$ cat src/rtl/serial_bus_pkg.sv
// serial_bus_pkg: frame layout, line levels and transmitter states shared by the serial bus tx and analyser.
package serial_bus_pkg;
  localparam int SOP_BITS = 1;
  localparam int CMD_BITS = 8;
  localparam int ADDR_BITS = 4;
  localparam int EOF_BITS = 2;
  localparam int FRAME_BITS = SOP_BITS + CMD_BITS + ADDR_BITS + EOF_BITS;
  localparam logic IDLE_LEVEL = 1'b1;
  typedef enum logic [2:0] {IDLE, SOP, CMD, ADDR, EOF, GAP} tx_state_e;
  function automatic int field_bits(tx_state_e s);
    return s == SOP ? SOP_BITS : s == CMD ? CMD_BITS : s == ADDR ? ADDR_BITS : s == EOF ? EOF_BITS : 0;
  endfunction
  function automatic tx_state_e next_field(tx_state_e s);
    return s == SOP ? CMD : s == CMD ? ADDR : s == ADDR ? EOF : s == EOF ? GAP : IDLE;
  endfunction
endpackage

$ cat src/rtl/bit_tick_gen.sv
// bit_tick_gen: divides clk by CLKS_PER_BIT into a one-cycle bit tick, realigned by restart.
module bit_tick_gen #(
  parameter int CLKS_PER_BIT = 1
) (
  input  logic clk,
  input  logic rst,
  input  logic restart,
  output logic tick,
  output logic tick_next
);
  localparam int CW = CLKS_PER_BIT > 1 ? $clog2(CLKS_PER_BIT) : 1;
  localparam logic [CW-1:0] RELOAD = CW'(CLKS_PER_BIT - 1);
  logic [CW-1:0] cnt_q, cnt_d;
  always_comb cnt_d = (restart || cnt_q == '0) ? RELOAD : cnt_q - CW'(1);
  always_ff @(posedge clk or posedge rst)
    if (rst) cnt_q <= RELOAD;
    else cnt_q <= cnt_d;
  assign tick = cnt_q == '0;
  assign tick_next = cnt_d == '0;
endmodule

$ cat src/rtl/serial_frame_tx.sv
// serial_frame_tx: serializes an accepted CMD/ADDR pair as SOP, CMD, ADDR, EOF onto an idle-high line.
module serial_frame_tx
  import serial_bus_pkg::*;
#(
  parameter int CLKS_PER_BIT = 1,
  parameter int IDLE_GAP = 2,
  parameter logic [1:0] EOF_PATTERN = 2'b11
) (
  input  logic       clk,
  input  logic       rst,
  input  logic       frm_valid,
  output logic       frm_ready,
  input  logic [7:0] frm_cmd,
  input  logic [3:0] frm_addr,
  output logic       tx_out,
  output logic       busy,
  output logic       frame_done
);
  localparam int BW = IDLE_GAP > 16 ? $clog2(IDLE_GAP) : 4;
  localparam int SW = CMD_BITS + ADDR_BITS;
  tx_state_e state_q, state_d, ns;
  logic [BW-1:0] bit_q, bit_d;
  logic [SW-1:0] sh_q, sh_d;
  logic tx_q, tx_d, ready_q, ready_d, busy_q, busy_d, done_q, done_d;
  logic tick, tick_next, accept, last_bit;
  assign accept = frm_valid && ready_q;
  bit_tick_gen #(.CLKS_PER_BIT(CLKS_PER_BIT)) u_tick (
    .clk(clk),
    .rst(rst),
    .restart(accept),
    .tick(tick),
    .tick_next(tick_next)
  );
  always_ff @(posedge clk or posedge rst)
    if (rst) begin
      state_q <= GAP;
      bit_q <= '0;
      sh_q <= '0;
      tx_q <= IDLE_LEVEL;
      ready_q <= 1'b0;
      busy_q <= 1'b0;
      done_q <= 1'b0;
    end else begin
      state_q <= state_d;
      bit_q <= bit_d;
      sh_q <= sh_d;
      tx_q <= tx_d;
      ready_q <= ready_d;
      busy_q <= busy_d;
      done_q <= done_d;
    end
  // GAP is left one cycle before its last tick so the registered ready allows an accept exactly when the gap ends.
  always_comb begin
    last_bit = bit_q == BW'(state_q == GAP ? IDLE_GAP - 1 : field_bits(state_q) - 1);
    ns = state_q;
    bit_d = bit_q;
    sh_d = sh_q;
    if (accept) begin
      ns = SOP;
      bit_d = '0;
      sh_d = {frm_cmd, frm_addr};
    end else if (tick && state_q != IDLE) begin
      ns = last_bit ? next_field(state_q) : state_q;
      bit_d = last_bit ? '0 : bit_q + BW'(1);
      sh_d = (state_q == CMD || state_q == ADDR) ? sh_q << 1 : sh_q;
    end
    state_d = (ns == GAP && bit_d == BW'(IDLE_GAP - 1) && tick_next) ? IDLE : ns;
  end
  always_comb begin
    tx_d = state_d == SOP ? 1'b0 :
           (state_d == CMD || state_d == ADDR) ? sh_d[SW-1] :
           state_d == EOF ? (bit_d[0] ? EOF_PATTERN[0] : EOF_PATTERN[1]) : IDLE_LEVEL;
    busy_d = state_d inside {SOP, CMD, ADDR, EOF};
    ready_d = state_d == IDLE;
    done_d = state_d == EOF && bit_d == BW'(EOF_BITS - 1) && tick_next;
  end
  assign tx_out = tx_q;
  assign frm_ready = ready_q;
  assign busy = busy_q;
  assign frame_done = done_q;
endmodule

$ cat config.mk
export PLATFORM = ihp-sg13g2
export DESIGN_NAME = serial_frame_tx
export DESIGN_NICKNAME = d
export VERILOG_FILES = /design/src/rtl/serial_bus_pkg.sv /design/src/rtl/bit_tick_gen.sv /design/src/rtl/serial_frame_tx.sv
export SDC_FILE = /design/constraint.sdc
export NUM_CORES = 1
export LEC_CHECK = 0
export ABC_CLOCK_PERIOD_IN_PS = 1100
export BUFFER_PORTS_ARGS = -buffer_cell sg13g2_buf_2
export CAP_MARGIN = 20
export CELL_PAD_IN_SITES_DETAIL_PLACEMENT = 0
export CELL_PAD_IN_SITES_GLOBAL_PLACEMENT = 2
export CORE_UTILIZATION = 34
export DETAILED_ROUTE_END_ITERATION = 7
export PLACE_DENSITY_LB_ADDON = 0.1
export SLEW_MARGIN = 5
export SYNTH_ARGS = -nofsm -noshare
export SYNTH_HDL_FRONTEND = slang
export SYNTH_SLANG_ARGS = --single-unit
$ cat constraint.sdc
create_clock -name clk -period 1.1 [get_ports clk]
set_input_delay 0.22 -clock clk [delete_from_list [all_inputs] [get_ports clk]]
set_output_delay 0.22 -clock clk [all_outputs]
set_load 0.05 [all_outputs]
## Yosys cells after proc, flatten, opt, wreduce, memory -nomap -nowiden

Index checks and enable logic that the tools add are counted.

| storage, ports and cells | value |
|---|---|
| register bits after elaboration | 24 |
| output and inout bits | 4 |

| cells by class | value |
|---|---|
| add/sub/neg operators | 3 |
| bitwise logic cells | 2 |
| mux-type cells | 22 |
| reductions and logical operators | 15 |
| equality and inequality tests | 12 |

Operators by type and width:

| cell | number |
|---|---|
| $mux 12 | 3 |
| $mux 3 | 9 |
| $mux 4 | 6 |
| $eq 3x2->1 const B | 4 |
| $eq 3x3->1 const B | 4 |
| $eq 3x1->1 const B | 2 |
| $logic_and 1x1->1 | 6 |
| $add 4x1->4 const B | 1 |
| $eq 4x1->1 const B | 1 |
| $eq 4x4->1 | 1 |
| $reduce_bool 2->1 | 2 |
| $reduce_bool 4->1 | 1 |
| $sub 4x1->4 const B | 1 |
| $logic_not 3->1 | 1 |
| $logic_or 1x1->1 | 3 |
| $mux 1 | 3 |
| $reduce_bool 3->1 | 1 |
| $mux 2 | 1 |
| $not 1->1 | 2 |
| $reduce_and 2->1 | 1 |
| $sub 1x1->1 const B | 1 |

## Longest topological paths before layout

| depth | value |
|---|---|
| depth after elaboration | 19 |
| depth in mapped cells | 7 |
| mapped depth without buffers | 6 |

## By module

From an unflattened synthesis, not the netlist that was laid out.

| second synthesis, totals | value |
|---|---|
| cells, all modules | 141 |
| area total of the unflattened synthesis | 2460.3 µm² |

By module, submodules not included:

| module | instances | cells each | sequential area each (µm²) | area an instance (µm²) |
|---|---|---|---|---|
| serial_frame_tx | 1 | 138 | 1126.7 | 2438.5 |
| bit_tick_gen | 1 | 3 | 0.0 | 21.8 |

## Worst setup path after synthesis

No wires, ideal clock.

| timing path | value |
|---|---|
| path kind | reg2reg |
| from | register state_q[2] |
| to | register ready_q, in the netlist frm_ready |
| setup slack | -0.109 ns |
| arrival time | 1.081 ns |
| stages on the path, launching flop included | 7 |
| library setup time | 0.128 ns |
| period minus slack after synthesis | 1.209 ns |
| cell sequence | dfrbpq_1 -> nor2b_2 -> nand3_1 -> a22oi_1 -> a21o_1 -> and4_2 -> nor2b_1 |

| between the ends | value |
|---|---|
| cells in the longest elaborated chain, start to end | 16 |

RTL lines:

| what | line | text |
|---|---|---|
| from (decl) | serial_frame_tx.sv:21 | `tx_state_e state_q, state_d, ns;` |
| from (signal assigned) | serial_frame_tx.sv:44 | `state_q <= state_d;` |
| $eq 3x3->1 | serial_bus_pkg.sv:11, serial_bus_pkg.sv:14 |  |
| $mux 2 | serial_bus_pkg.sv:11 | `return s == SOP ? SOP_BITS : s == CMD ? CMD_BITS : s == ADDR ? ADDR_BITS : s == EOF ? EOF_BITS : 0;` |
| $mux 3 | serial_bus_pkg.sv:11 |  |
| $mux 4 (2 in series) | serial_bus_pkg.sv:11 |  |
| $sub 4x1->4 | serial_frame_tx.sv:54 | `last_bit = bit_q == BW'(state_q == GAP ? IDLE_GAP - 1 : field_bits(state_q) - 1);` |
| $mux 4 | serial_frame_tx.sv:54 |  |
| $eq 4x4->1 | serial_frame_tx.sv:54 |  |
| $mux 4 or $mux 3 (tied branches) | serial_frame_tx.sv:64, serial_frame_tx.sv:63 |  |
| $mux 4 or $mux 3 (tied branches) | serial_frame_tx.sv:62 | `end else if (tick && state_q != IDLE) begin` |
| $mux 4 or $mux 3 (tied branches) | serial_frame_tx.sv:58 | `if (accept) begin` |
| $eq 4x1->1 or $eq 3x3->1 (tied branches) | serial_frame_tx.sv:67 | `state_d = (ns == GAP && bit_d == BW'(IDLE_GAP - 1) && tick_next) ? IDLE : ns;` |
| $logic_and 1x1->1 (2 in series) | serial_frame_tx.sv:67 |  |
| $mux 3 * | serial_frame_tx.sv:67 |  |
| $logic_not 3->1 * | serial_frame_tx.sv:74 | `ready_d = state_d == IDLE;` |
| net ready_d | serial_frame_tx.sv:24 | `logic tx_q, tx_d, ready_q, ready_d, busy_q, busy_d, done_q, done_d;` |
| to (signal assigned) | serial_frame_tx.sv:48 | `ready_q <= ready_d;` |
| to (decl) | serial_frame_tx.sv:24 |  |

The timed path passes the listed nets; every way through them passes the cells marked *.
A chain may end at the register's enable or synchronous reset.

## Final worst setup path

| timing path | value |
|---|---|
| from | register state_q[2] |
| to | register busy_q, in the netlist busy |

| between the ends | value |
|---|---|
| cells in the longest elaborated chain, start to end | 17 |

RTL lines:

| what | line | text |
|---|---|---|
| $eq 3x3->1 | serial_bus_pkg.sv:11, serial_bus_pkg.sv:14 |  |
| $mux 2 | serial_bus_pkg.sv:11 |  |
| $mux 3 | serial_bus_pkg.sv:11 |  |
| $mux 4 (2 in series) | serial_bus_pkg.sv:11 |  |
| $sub 4x1->4 | serial_frame_tx.sv:54 |  |
| $mux 4 | serial_frame_tx.sv:54 |  |
| $eq 4x4->1 | serial_frame_tx.sv:54 |  |
| $mux 4 or $mux 3 (tied branches) | serial_frame_tx.sv:64, serial_frame_tx.sv:63 |  |
| $mux 4 or $mux 3 (tied branches) | serial_frame_tx.sv:62 |  |
| $mux 4 or $mux 3 (tied branches) | serial_frame_tx.sv:58 |  |
| $eq 4x1->1 or $eq 3x3->1 (tied branches) | serial_frame_tx.sv:67 |  |
| $logic_and 1x1->1 (2 in series) | serial_frame_tx.sv:67 |  |
| $mux 3 * | serial_frame_tx.sv:67 |  |
| $eq 3x1->1, or another cell as far along | serial_frame_tx.sv:73 | `busy_d = state_d inside {SOP, CMD, ADDR, EOF};` |
| $reduce_bool 4->1 * | serial_frame_tx.sv:73 |  |
| net busy_d | serial_frame_tx.sv:24 |  |
| to (signal assigned) | serial_frame_tx.sv:49 | `busy_q <= busy_d;` |
| to (decl) | serial_frame_tx.sv:24 |  |

Marks and branches as above.

==> results.yml <==
global_route:
  groute.usage.overall_pct: 4.88
  antenna_found_initial: 0
  grt_pass1_vias: 1305
  grt.overflow.total: 0
  grt_max_degree: 9
  grt_pass1_wl_microns: 7680
final_layout:
  drive_gt1_share_pct: 24.9
  fin_nets: 236
  fill_cells: 422
  area_delta_synth_final_pct: 25.8
  antenna-diode-count: 0
critical_path:
  critPathTopFamily: "simple AND/OR/NAND/NOR gates"
  arrival_ns: 1.33
  crit_path_frequent_cell: "a22oi_1"
  critPathKind: "reg2reg"
  cp_slowest_stage_delay_ns: 0.23
  cp-start-kind: "flop"
  cp-end-kind: "flop"
  cp_num_buf_inv: 2
  r2r_cells: 8
  required_ns: 1.18
  r2r_end: "busy$_DFF_PP0_"
  r2r_start: "state_q[2]$_DFF_PP1_"
  slowest_stage: "dfrbpq_2"
  rrSetupSlack_ns: -0.15
  path_cells: "nor2b_2 > nand3_1 > a22oi_1 > buf_1 > a22oi_1 > nand3b_1 > buf_4 > xnor2_1"
  critPathMaxFanout: 7
pwr:
  p_comb_share_pct: 44.0
  p_int_mw: 2.59
  ir_drop_v: 0.0137
  clkPwrFrac_pct: 9.9
  p_per_area_nw_per_um2: 1270
  power.total_mw: 3.85
  seqPwrFrac_pct: 46.1
  power.switching_mw: 1.25
  p_leak_nw: 237
  p_sw_share_pct: 32.6
synth:
  synthTopCellsByArea: "dfrbpq_1 47%, nand2_1 6.4%, o21ai_1 6.1%, and2_1 5.7%, a21oi_1 5.3%"
  netlist_area_sq_um: 2400
  yosysSeqAreaShare_pct: 47.0
  yosysMostFrequentCell: "dfrbpq_1"
  syn_inst: 152
  synthesis.nets: 167
  synth_top_area_share_pct: 47.0
  synth_ff_type: "dfrbpq_1"
  avgSynthCellArea_sq_um: 15.8
  synth.yosys.warnings: 1
  ys_seq_elements: 23
  synth_common_cells: "23 x dfrbpq_1, 21 x nand2_1, 16 x o21ai_1, 15 x and2_1, 14 x a21oi_1"
  yosys.area.top_type: "dfrbpq_1"
  synth.distinct_cells: 30
timing:
  maxSlewHeadroom_pct: 93.2
  worstMarginPinSlew_ns: 0.171
  final.period_utilization_pct: 113
  worst_slack_ns: -0.147
  grt_setup_unrepaired: "true"
  slew_viol_final: 0
  fmax_mhz: 802
  skew_ns: 0.00372
  drv_fanout: 0
  whs_ns: 0.181
  period_minus_slack_ns: 1.25
  setup_viol: 11
  hold_viol: 0
floorplanning:
  floorplan.io_pins: 19
  die-area_sq_um: 14200
  core_sq_um: 6630
  initial_core_util_pct: 36.2
  die_w_microns: 119
  fp.dieH_microns: 119
  taps: 0
  std_cell_rows: 21
clocking:
  cts_root_buf: "buf_4"
  ctsHoldBuffers: 0
  clk_latency_ns: 0.19
  htree_levels: 2
  cts_tree: "done"
  clock_sinks: 23
  clk_pin_slew_ns: 0.05
  clk_path_buf_depth: 2
  cts_inserted_buffers: 5
drt:
  drt-total-wl_microns: 4890
  drc_errors: 0
  drtAntennaViolNets: 0
  routed_via_density: 5.62
  wire_per_inst_microns: 22.1
  drtIter0Drc: 65
  drtPass1Iterations: 5
  vias: 1241
run_status:
  violations: "negative setup slack"
  status: "finished with violations"
hold_path:
  hp-start: "frm_addr[2]"
  worstHoldEndpoint: "sh_q[2]$_DFFE_PP0P_"
  hold_depth: 3
  hold_path.class: "in2reg"
placement:
  dp_hpwl_microns: 3660
  gp_congestion: 0.475
  place.port_buffers: 18
run:
  max-cap-violations: 0
-- power groups by stage --
stage	clock network, mW	registers [mW]	logic [mW]
finish	0.380	1.77	1.69
global route	0.421	1.80	1.88
CTS	0.391	1.77	1.57
detailed placement	0	1.79	1.49
global placement	0	1.78	1.47
floorplan	0	1.82	1.01
-- area by class of cell --
type	count	area, sq um	share of cell area [%]
Inverter	8	43.5	1.44
Clock buffer	6	79.8	2.65
Timing Repair Buffer	70	610	20.2
Clock inverter	1	5.44	0.180
Sequential cell	23	1130	37.6
Multi-Input combinational cell	113	1140	37.9
-- metrics by stage --
step	setup TNS (ns)	utilization, %	std cells	area (sq um)	worst slack [ns]
CTS	-0.776	44.1	218	2920	-0.106
global placement	-1.04	41.9	206	2780	-0.137
detailed placement	-1.02	41.9	206	2780	-0.124
floorplan	-0.136	-	152	2400	-0.0489
finish	-1.06	45.5	221	3020	-0.147
global route	-2.07	45.5	221	3020	-0.219
-- how the worst max path moves through the flow --
| stage | start | to | cells past startpoint |
|---|---|---|---|
| 6_report | state_q[2]$_DFF_PP1_ | busy$_DFF_PP0_ | 8 |
| 2_1_floorplan | bit_q[0]$_DFF_PP0_ | busy$_DFF_PP0_ | 7 |
| 3_5_place_dp | state_q[0]$_DFF_PP1_ | busy$_DFF_PP0_ | 8 |
| 3_3_place_gp | state_q[0]$_DFF_PP1_ | bit_q[3]$_DFF_PP0_ | 10 |
| 5_1_grt | state_q[2]$_DFF_PP1_ | busy$_DFF_PP0_ | 8 |
| 4_1_cts | state_q[2]$_DFF_PP1_ | frm_ready$_DFF_PP0_ | 6 |
-- repair_timing --
item / 4_1_cts / 5_1_grt
cloned: 0 / 0
pin swaps: 4 / 9
setup buffers: 5 / 3
setup endpoints to repair: 11 / 14
gates resized for setup: 5 / 15
-- registers in the layout (all words and copies together) (netlist names) --
register / count
sh_q: 12
bit_q: 4
state_q: 3
busy: 1
frame_done: 1
frm_ready: 1
tx_out: 1
-- tightest hold or removal path, stage by stage --
cell and delay (ns):
buf_2 0.06, nand2_1 0.03, o21ai_1 0.04
-- cells in the final DEF, fill, tap and decap left out, drive strengths merged, types with 6 or more instances in the layout --
cell	count
nand2	21
nor2	10
o21ai	16
a21oi	15
and2	15
dfrbpq	23
buf	76
inv	9
nand3	6
-- kinds of logic after synthesis --
group	share of synthesized area, %
compound gates	14.8
mux	2.27
simple gates	25.4
flops	47.0
buf+inv	7.49
xor+xnor	3.03
-- metal layers --
metal / global-route usage, % / wire [microns]
Metal3: 7.98 / 2090
Metal4: 0.235 / 176
Metal2: 11.8 / 2620
Metal5: 0 / 0
Note: power is estimated with default switching activity, not from simulation.
